===== config.mk =====
export PLATFORM = ihp-sg13g2
export DESIGN_NAME = nios2core_gpio_arbiter
export DESIGN_NICKNAME = d
export VERILOG_FILES = /design/src/rtl/nios2core_gpio_arbiter.sv
export SDC_FILE = /design/constraint.sdc
export NUM_CORES = 1
export LEC_CHECK = 0
export BUFFER_PORTS_ARGS = -buffer_cell sg13g2_buf_2
export CORE_MARGIN = 30
export CORE_UTILIZATION = 53
export CTS_CLUSTER_SIZE = 5
export DETAILED_ROUTE_END_ITERATION = 8
export PLACE_DENSITY = 0.88
export SYNTH_ARGS = -nofsm -noshare
export SYNTH_HDL_FRONTEND = slang
export SYNTH_SLANG_ARGS = --single-unit

===== constraint.sdc =====
create_clock -name clk -period 2.3 [get_ports clk]
set_clock_uncertainty 0.2 [all_clocks]
set_input_delay 0.23 -clock clk [delete_from_list [all_inputs] [get_ports clk]]
set_output_delay 0.23 -clock clk [all_outputs]
set_load 0.01 [all_outputs]

===== src/rtl/nios2core_gpio_arbiter.sv =====
// Round-robin two-master Avalon-MM arbiter in front of the 4-word GPIO slave.
// Define NIOS2CORE_GPIO_ARB_BITOP_EN for shadowed atomic bit set (addr 2) / clear (addr 3).
module nios2core_gpio_arbiter #(
   parameter int unsigned GPIO_WIDTH = 28
) (
   input  logic        clk,
   input  logic        reset_n,
   input  logic [1:0]  m0_address,
   input  logic        m0_read,
   input  logic        m0_write,
   input  logic [31:0] m0_writedata,
   output logic        m0_waitrequest,
   output logic [31:0] m0_readdata,
   output logic        m0_readdatavalid,
   input  logic [1:0]  m1_address,
   input  logic        m1_read,
   input  logic        m1_write,
   input  logic [31:0] m1_writedata,
   output logic        m1_waitrequest,
   output logic [31:0] m1_readdata,
   output logic        m1_readdatavalid,
   output logic [1:0]  s_address,
   output logic        s_chipselect,
   output logic        s_write_n,
   output logic [31:0] s_writedata,
   input  logic [31:0] s_readdata
);

   localparam int unsigned AW = 2;
   localparam int unsigned DW = 32;

   if (GPIO_WIDTH == 0 || GPIO_WIDTH > DW) begin : g_bad_width
      $error("GPIO_WIDTH must be in 1..32");
   end

   typedef enum logic [1:0] {
      S_IDLE    = 2'd0,
      S_WRITE   = 2'd1,
      S_RD_ADDR = 2'd2,
      S_RD_DATA = 2'd3
   } state_t;

   state_t          r_state;
   logic            r_grant;
   logic            r_last_grant;
   logic [AW-1:0]   r_s_address;
   logic            r_s_chipselect;
   logic            r_s_write_n;
   logic [DW-1:0]   r_s_writedata;
   logic            r_m0_waitrequest;
   logic            r_m1_waitrequest;
   logic [DW-1:0]   r_m0_readdata;
   logic [DW-1:0]   r_m1_readdata;
   logic            r_m0_readdatavalid;
   logic            r_m1_readdatavalid;

   logic            w_m0_req;
   logic            w_m1_req;
   logic            w_any_req;
   logic            w_sel;
   logic            w_sel_write;
   logic [AW-1:0]   w_sel_address;
   logic [DW-1:0]   w_sel_writedata;
   logic [AW-1:0]   w_slv_address;
   logic [DW-1:0]   w_slv_writedata;
   logic [DW-1:0]   w_rd_data;

   // Request selection: a lone requester wins, a tie goes to the port not served last.
   assign w_m0_req        = m0_read | m0_write;
   assign w_m1_req        = m1_read | m1_write;
   assign w_any_req       = w_m0_req | w_m1_req;
   assign w_sel           = (w_m0_req && w_m1_req) ? ~r_last_grant : w_m1_req;
   assign w_sel_write     = w_sel ? m1_write     : m0_write;
   assign w_sel_address   = w_sel ? m1_address   : m0_address;
   assign w_sel_writedata = w_sel ? m1_writedata : m0_writedata;

`ifdef NIOS2CORE_GPIO_ARB_BITOP_EN
   logic [GPIO_WIDTH-1:0] r_shadow;
   logic [GPIO_WIDTH-1:0] w_shadow_nxt;

   // Set/clear writes are folded into a plain data write using the shadow of data_out.
   always_comb begin
      w_slv_address   = w_sel_address;
      w_slv_writedata = w_sel_writedata;
      w_shadow_nxt    = r_shadow;
      if (w_sel_write) begin
         case (w_sel_address)
            2'd0:    w_shadow_nxt = w_sel_writedata[GPIO_WIDTH-1:0];
            2'd2:    w_shadow_nxt = r_shadow | w_sel_writedata[GPIO_WIDTH-1:0];
            2'd3:    w_shadow_nxt = r_shadow & ~w_sel_writedata[GPIO_WIDTH-1:0];
            default: w_shadow_nxt = r_shadow;
         endcase
         if (w_sel_address[1]) begin
            w_slv_address   = AW'(0);
            w_slv_writedata = DW'(w_shadow_nxt);
         end
      end
   end

   always_ff @(posedge clk or negedge reset_n) begin
      if (!reset_n) begin
         r_shadow <= '0;
      end else if (r_state == S_IDLE && w_any_req && w_sel_write) begin
         r_shadow <= w_shadow_nxt;
      end
   end

   // Reads of the set/clear aliases return the shadow instead of the slave data.
   assign w_rd_data = r_s_address[1] ? DW'(r_shadow) : s_readdata;
`else
   assign w_slv_address   = w_sel_address;
   assign w_slv_writedata = w_sel_writedata;
   assign w_rd_data       = s_readdata;
`endif

   // Arbiter FSM; every bus output is a register updated alongside the state.
   always_ff @(posedge clk or negedge reset_n) begin
      if (!reset_n) begin
         r_state            <= S_IDLE;
         r_grant            <= 1'b0;
         r_last_grant       <= 1'b1;
         r_s_address        <= '0;
         r_s_chipselect     <= 1'b0;
         r_s_write_n        <= 1'b1;
         r_s_writedata      <= '0;
         r_m0_waitrequest   <= 1'b1;
         r_m1_waitrequest   <= 1'b1;
         r_m0_readdata      <= '0;
         r_m1_readdata      <= '0;
         r_m0_readdatavalid <= 1'b0;
         r_m1_readdatavalid <= 1'b0;
      end else begin
         r_m0_readdatavalid <= 1'b0;
         r_m1_readdatavalid <= 1'b0;
         case (r_state)
            S_IDLE: begin
               if (w_any_req) begin
                  r_grant        <= w_sel;
                  r_last_grant   <= w_sel;
                  r_s_address    <= w_slv_address;
                  r_s_writedata  <= w_slv_writedata;
                  r_s_chipselect <= 1'b1;
                  if (w_sel_write) begin
                     r_state     <= S_WRITE;
                     r_s_write_n <= 1'b0;
                     if (w_sel) r_m1_waitrequest <= 1'b0;
                     else       r_m0_waitrequest <= 1'b0;
                  end else begin
                     r_state     <= S_RD_ADDR;
                     r_s_write_n <= 1'b1;
                  end
               end
            end
            S_WRITE: begin
               r_state          <= S_IDLE;
               r_s_chipselect   <= 1'b0;
               r_s_write_n      <= 1'b1;
               r_m0_waitrequest <= 1'b1;
               r_m1_waitrequest <= 1'b1;
            end
            S_RD_ADDR: begin
               r_state        <= S_RD_DATA;
               r_s_chipselect <= 1'b0;
               if (r_grant) r_m1_waitrequest <= 1'b0;
               else         r_m0_waitrequest <= 1'b0;
            end
            S_RD_DATA: begin
               r_state          <= S_IDLE;
               r_m0_waitrequest <= 1'b1;
               r_m1_waitrequest <= 1'b1;
               if (r_grant) begin
                  r_m1_readdata      <= w_rd_data;
                  r_m1_readdatavalid <= 1'b1;
               end else begin
                  r_m0_readdata      <= w_rd_data;
                  r_m0_readdatavalid <= 1'b1;
               end
            end
            default: r_state <= S_IDLE;
         endcase
      end
   end

   assign s_address        = r_s_address;
   assign s_chipselect     = r_s_chipselect;
   assign s_write_n        = r_s_write_n;
   assign s_writedata      = r_s_writedata;
   assign m0_waitrequest   = r_m0_waitrequest;
   assign m1_waitrequest   = r_m1_waitrequest;
   assign m0_readdata      = r_m0_readdata;
   assign m1_readdata      = r_m1_readdata;
   assign m0_readdatavalid = r_m0_readdatavalid;
   assign m1_readdatavalid = r_m1_readdatavalid;

endmodule


==> flow_summary.toml, run 1 <==
[status]
status = "finished, violations left"
violations = "fanout limit"

[global_routing]
grt_first_pass_wirelength_um = 35200
grt_overflow_total = 0
antenna_found_initial = 0
grt_max_degree = 17
grt_usage_pct = 9.53
grt_pass1_vias = 4066

[routing]
ant_nets = 0
route.metal4.wl_um = 624
vias = 3811
routed-wl-metal3_um = 11700
firstDrtPassIters = 4
drc = 0
wl_per_cell_um = 38.4
drt_iter0_drc = 266
routed_wl_um = 25100
drt-vias-per-instance = 5.82
metal2Wirelength_um = 12800

[floorplan]
num_tap_cells = 0
initial_core_util_pct = 53.8
fp.dieW_um = 186
io-pin-count = 210
core-area_sq_um = 15700
die_height_um = 186
dieArea_sq_um = 34700
fp-row-count = 33

[setup_path]
critical_path_class = "primary input to flop"
cp-start-kind = "primary input"
cpPeakStageDelay_ns = 0.39
critical_path.top_delay_family = "buffers and inverters"
crit_slowest_cell = "dlygate4sd3_1"
cp_num_buf_inv = 5
critPathMaxFanout = 8
worstSetupEndpointType = "flop"
cp.required_ns = 2.31
path_cells = "dlygate4sd3_1 -> buf_2 -> nor2_2 -> o21ai_1 -> buf_2 -> buf_1 -> mux2_1 -> dlygate4sd3_1 -> mux2_1"
arrival_ns = 2.23

[timing]
slew_headroom_pct = 81.4
min_period_ns = 2.22
fmax_mhz = 451
whs_ns = 0.0240
final_hold_viol_count = 0
report.final.slew_viol_count = 0
rsz0062_at_grt = "false"
tightest_slew_ns = 0.466
fin_crit_sh_pct = 96.4
drv_fanout = 1
tns_ns = 0
setup_viol = 0

[clock_network]
cts_resized = 0
cts_hold_buf = 103
cts-buffers-inserted = 17
cts_htree_levels = 4
cts_root_buf = "buf_4"
clock_latency_ns = 0.33
cts_tree = "built"
clkTransAtPathRegs_ns = 0.04
post-cts-setup-buffers = 0
clockBufferDepth = 2
numClockSinks = 108

[yosys]
netlist_area_sq_um = 8440
synth_compound_gate_area_share_pct = 1.59
synthMuxAreaShare_pct = 28.7
yosys.area_share.xor_xnor_pct = 0
syn_avg_cell_area_sq_um = 28.4
syn_nets = 403
synth_ff_type = "dfrbpq_1"
synth_comb_area_leader = "multiplexers"
synth_seq_cells = 108
synth-seq-area-share_pct = 62.7
yosys.area_share.simple_pct = 2.11
yosysWarnings = 1
ys_types = 20
syn_inst = 297

[layout]
final_util_pct = 78.9
diodes = 0
layout.nets = 759
drive_gt1_share_pct = 36.6
area_growth_pct = 46.8

[power]
p_total_uw = 7880
power_density_nw_per_um2 = 637
p_leak_uw = 0.345
vdd.ir_drop.worst_v = 0.0137

[worst_hold_path]
hold_class = "primary input to flop"

[place]
io_buffers = 209
place_hpwl_um = 17600
gp_congestion = 0.621

[job]
cap_violations = 0
[registers in the layout (all words and copies together) (netlist names)]
signal,cells
s_address,2
m1_waitrequest,1
m0_waitrequest,1
s_write_n,1
m1_readdatavalid,1
m0_readdata,32
r_last_grant,1
s_writedata,32
r_grant,1
m1_readdata,32
s_chipselect,1
r_state,2
m0_readdatavalid,1
[metrics by stage]
step | worst slack, ns | std cells | area (sq um)
floorplan | 1.10 | 297 | 8440
global placement | 0.610 | 531 | 10300
detailed placement | 0.534 | 531 | 10300
CTS | 0.157 | 655 | 12400
global route | 0.0141 | 655 | 12400
finish | 0.0819 | 655 | 12400
[layer usage]
layer   vias up  part of all wire [%]  GRT usage, %
Metal1     1853                     -             -
Metal2     1869                    51          23.2
Metal3       89                    47          15.6
Metal4        0                   2.5         0.116
Metal5        -                     0             0
[where the power goes]
group | switching (uW) | internal, uW
combinational | 1150 | 1580
sequential | 362 | 3840
clock | 426 | 529
[tightest hold or removal path, stage by stage]
cell	delay [ns]
buf_2	0.06
mux2_1	0.11
mux2_1	0.10
[synth_stat cells, types with 2 or more instances]
cell type  number  area (sq um)
mux2_1        128          2320
dfrbpq_1      108          5290
a21oi_1         6          54.4
buf_4           6          87.1
inv_1           6          32.7
o21ai_1         6          54.4
buf_8           5           118
mux2_2          5          99.8
buf_2           4          36.3
buf_16          3           136
nand3_1         3          27.2
nor2_1          3          21.8
nor2b_1         3          27.2
a21o_1          2          25.4
nand2_1         2          14.5
nor2_2          2          21.8
or2_2           2          21.8
[final timing paths]
kind	start	end	slack [ns]	depth (start not counted)
max	m0_write	s_writedata[3]	0.08	9
min reg2reg	m1_readdata[18]	m1_readdata[18]	0.12	1
min in group asynchronous	reset_n	s_writedata[3]	0.33	2
min	m0_writedata[15]	s_writedata[15]	0.02	3
max reg2reg	r_last_grant	s_writedata[3]	0.26	6
max in group asynchronous	reset_n	m0_readdata[6]	0.91	5
[logic make-up after synthesis]
family          Yosys count
flops                   108
mux                     133
compound gates           14
buf+inv                  24
simple gates             18
[cells in the final DEF (no fill, tap or decap), types with 3 or more instances in the layout]
master | Yosys | layout
a21oi_1 | 6 | 6
buf_1 | 0 | 39
buf_2 | 4 | 212
buf_8 | 5 | 17
dfrbpq_1 | 108 | 108
dlygate4sd3_1 | 0 | 103
inv_1 | 6 | 10
mux2_1 | 128 | 128
mux2_2 | 5 | 5
nand3_1 | 3 | 3
nor2_1 | 3 | 3
nor2b_1 | 3 | 3
o21ai_1 | 6 | 6
[area by class of cell]
| cell class | instances | area, sq um |
|---|---|---|
| Multi-Input combinational cell | 165 | 2730 |
| Fill cell | 512 | 3300 |
| Timing Repair Buffer | 355 | 3910 |
| Clock buffer | 17 | 392 |
| Inverter | 6 | 32.7 |
| Clock inverter | 4 | 21.8 |
| Sequential cell | 108 | 5290 |
Power figures use the tool's default switching activity.
==> run 2, diff against run 1 <==
- PLACE_DENSITY: 0.88 -> 0.95
==> flow_summary.toml, run 2 (synthesis gave the netlist of run 1 again) <==
[status]
status = "finished, violations left"
violations = "fanout limit"

[routing]
routed-wl-metal3_um = 11800
vias = 3800
ant_nets = 0
firstDrtPassIters = 4
routed_wl_um = 25500
route.metal4.wl_um = 644
metal2Wirelength_um = 13100
drc = 0
wl_per_cell_um = 39.0
drt_iter0_drc = 187
drt-vias-per-instance = 5.82

[floorplan]
initial_core_util_pct = 53.8
fp.dieW_um = 186
fp-row-count = 33
num_tap_cells = 0
die_height_um = 186
core-area_sq_um = 15700
io-pin-count = 210
dieArea_sq_um = 34700

[global_routing]
grt_first_pass_wirelength_um = 35200
grt_max_degree = 17
busiest_layer = "Metal2"
grt_pass1_vias = 4103
grt_usage_pct = 9.54
metal2_usage_pct = 23.3
grt_overflow_total = 0
metal3_usage_pct = 15.4
antenna_found_initial = 0
grt_use_metal4_pct = 0.323

[timing]
layout_setup_ws_ns = 0.200
tightest_slew_ns = 0.433
fin_crit_sh_pct = 91.3
tns_ns = 0
drv_fanout = 1
setup_viol = 0
rsz0062_at_grt = "false"
min_period_ns = 2.10
fmax_mhz = 476
report.final.slew_viol_count = 0
final_hold_viol_count = 0
slew_headroom_pct = 82.7

[power]
combPwrFrac_pct = 34.5
intPower_uw = 5940
vdd.ir_drop.worst_v = 0.00900
p_leak_uw = 0.345
power_frac_clock_pct = 12.2
power_density_nw_per_um2 = 638
p_sw_uw = 1940
switching_share_pct = 24.7
seq_power_share_pct = 53.3

[layout]
multi_input_area_sq_um = 2730
drive_gt1_share_pct = 36.8
diodes = 0
area_growth_pct = 46.4
final_cell_mix = "buf_2, mux2_1, dfrbpq_1, dlygate4sd3_1, buf_1"
layout.nets = 757
n_fill_cell = 521
layout_commonest_cell = "buf_2"
seq_area_sq_um = 5290

[clock_network]
post-cts-setup-buffers = 0
clockBufferDepth = 2
clkTransAtPathRegs_ns = 0.04
cts_hold_buf = 101
cts_tree = "built"
cts_resized = 0
cts-buffers-inserted = 17
numClockSinks = 108
clock_latency_ns = 0.33
cts_root_buf = "buf_4"
cts_htree_levels = 4

[setup_path]
cp-start-kind = "primary input"
worstSetupEndpointType = "flop"
cp.required_ns = 2.31
arrival_ns = 2.11
rrSetupSlack_ns = 0.38
critPathMaxFanout = 8
critical_path_class = "primary input to flop"

[job]
cap_violations = 0

[place]
io_buffers = 209
gp_congestion = 0.624
place_ws_ns = 0.627
place_hpwl_um = 17800

[worst_hold_path]
hold_class = "primary input to flop"
run 2: cell count changes in the layout (fill, tap and decap cells not counted):
cell	change
buf_2	+1
buf_1	-1
buf_8	-1
dlygate4sd3_1	-1
run 2: critical path, stage by stage:
cell	delay, ns
dlygate4sd3_1	0.36
buf_2	0.11
nor2_2	0.05
o21ai_1	0.35
buf_1	0.28
mux2_1	0.21
dlygate4sd3_1	0.39
mux2_1	0.12
run 2: area by class of cell:
class,count,area share (%)
flip-flops and latches,108,42.9
multi-input cells,165,22.1
clock inverters,4,0.176
clock buffers,17,3.17
inverters,6,0.265
repair buffers,353,31.4
run 2: per-stage QoR:
step                utilization (%)  instance area [sq um]  power (uW)  hold WS [ns]  std cells
global route                   78.7                  12300        8190       0.00904        653
detailed placement             65.4                  10300        6650        0.0895        530
global placement               65.4                  10300        6530        0.0875        530
CTS                            78.6                  12300        7820      0.000108        652
floorplan                         -                   8440        5650        0.0700        297
finish                         78.7                  12300        7880        0.0336        653
run 2: power by group through the flow:
stage	Clock, uW	Combinational, uW	Sequential [uW]
after CTS	976	2670	4180
after global routing	1040	2890	4260
final	961	2720	4200
after global placement	0	2370	4160
after floorplan	0	1350	4290
after detailed placement	0	2450	4200
run 2: path summary, 6_finish.rpt:
kind	start	end	depth (start not counted)
setup / recovery	m0_write	s_writedata[26]	8
hold / removal	m1_writedata[10]	s_writedata[10]	3
setup reg to reg	r_last_grant	s_writedata[26]	5
hold reg to reg	s_write_n	s_write_n	2
max in group asynchronous	reset_n	m0_readdata[8]	4
min in group asynchronous	reset_n	m0_readdata[11]	2
run 2: layer usage:
layer | vias to the layer above | share of wire, %
Metal1 | 1851 | -
Metal2 | 1861 | 51
Metal3 | 88 | 46
Metal4 | 0 | 2.5
Metal5 | - | 0
==> run 3, diff against run 2 <==
- REMOVE_ABC_BUFFERS: unset -> 1
- SKIP_CTS_REPAIR_TIMING: unset -> 1
==> flow_summary.toml, run 3 (synthesis gave the netlist of run 1 again) <==
[clock_network]
numClockSinks = 108
cts_root_buf = "buf_4"
clkTransAtPathRegs_ns = 0.04
cts-buffers-inserted = 17
cts_tree = "built"
clockBufferDepth = 2
cts_htree_levels = 4
clock_latency_ns = 0.33

[layout]
layout.nets = 755
n_fill_cell = 475
final_cell_mix = "buf_2, mux2_1, dfrbpq_1, dlygate4sd3_1, buf_1"
area_growth_pct = 46.3
layout_commonest_cell = "buf_2"
fin_cells = 651
diodes = 0
fin_area_sq_um = 12300
seq_area_sq_um = 5290
multi_input_area_sq_um = 2730
drive_gt1_share_pct = 36.6

[timing]
tightest_slew_ns = 0.277
report.final.slew_viol_count = 0
final_hold_viol_count = 0
fmax_mhz = 439
tns_ns = 0
setup_viol = 0
drv_fanout = 1
rsz0062_at_grt = "false"
min_period_ns = 2.28
fin_crit_sh_pct = 99.1
slew_headroom_pct = 89.0
layout_setup_ws_ns = 0.0214

[routing]
drt-vias-per-instance = 6.04
ant_nets = 0
routed_wl_um = 25900
drc = 0
routed-wl-metal3_um = 12400
metal2Wirelength_um = 12800
route.metal4.wl_um = 654
drt_iter0_drc = 261
wl_per_cell_um = 39.8
vias = 3930
firstDrtPassIters = 4

[worst_hold_path]
hold_class = "primary input to flop"

[power]
vdd.ir_drop.worst_v = 0.00921
power_density_nw_per_um2 = 640
p_leak_uw = 0.354

[status]
violations = "fanout limit"
status = "finished, violations left"

[place]
io_buffers = 209
placed_area_sq_um = 10200
gp_congestion = 0.635
place_ws_ns = 0.652
placedCellCount = 527
place_hpwl_um = 17600

[floorplan]
core-area_sq_um = 15700
num_tap_cells = 0
io-pin-count = 210
dieArea_sq_um = 34700
initial_core_util_pct = 53.8
die_height_um = 186
fp.dieW_um = 186
fp-row-count = 33

[setup_path]
arrival_ns = 2.30
critical_path_class = "primary input to flop"
critPathMaxFanout = 8
worstSetupEndpointType = "flop"
cp-start-kind = "primary input"
cp.required_ns = 2.32

[job]
cap_violations = 0

[global_routing]
grt_pass1_vias = 3549
grt_first_pass_wirelength_um = 29200
grt_usage_pct = 7.91
grt_max_degree = 17
antenna_found_initial = 0
grt_overflow_total = 0
run 3: cell types whose count changed in the layout (fill, tap and decap cells not counted):
cell / delta
buf_2: -3
buf_1: -1
buf_4: +1
dlygate4sd3_1: +1
run 3: per-layer routing:
metal / GRT usage (%) / up-vias / part of all wire (%)
Metal5: 0 / - / 0
Metal1: - / 1844 / -
Metal2: 16.9 / 1983 / 49
Metal4: 0 / 0 / 2.5
Metal3: 14.9 / 103 / 48
run 3: area by class of cell:
| cell class | count | area share, % |
|---|---|---|
| Multi-Input combinational cell | 165 | 22.2 |
| Timing Repair Buffer | 351 | 31.4 |
| Sequential cell | 108 | 42.9 |
| Clock buffer | 17 | 3.18 |
| Clock inverter | 4 | 0.176 |
| Inverter | 6 | 0.265 |
run 3: critical path: stages:
cell	delay (ns)
dlygate4sd3_1	0.36
buf_2	0.10
or2_2	0.15
o21ai_1	0.07
buf_1	0.26
buf_1	0.30
mux2_1	0.25
dlygate4sd3_1	0.42
mux2_2	0.15
run 3: final timing paths:
kind                              endpoint  slack (ns)  cells after the start         start
max in group asynchronous  s_writedata[10]        1.43                      3       reset_n
hold / removal                s_chipselect        0.05                      4       m1_read
hold reg to reg                  s_write_n        0.11                      2     s_write_n
min in group asynchronous   m0_readdata[7]        0.08                      2       reset_n
setup / recovery              s_address[1]        0.02                      9      m1_write
setup reg to reg              s_address[1]        0.21                      6  r_last_grant
run 3: per-stage QoR:
step                util (%)  power [uW]  hold WS, ns
floorplan                  -        5500       0.0700
global placement        65.3        6520       0.0939
detailed placement      65.3        6630        0.107
CTS                     68.0        7590       -0.126
global route            78.7        8210       0.0243
finish                  78.7        7900       0.0487
run 3: power breakdown:
| group | total [uW] | switching (uW) | internal [uW] |
|---|---|---|---|
| logic | 2730 | 1170 | 1560 |
| clock network | 961 | 430 | 530 |
| registers | 4210 | 369 | 3840 |
| total | 7900 | 1970 | 5940 |
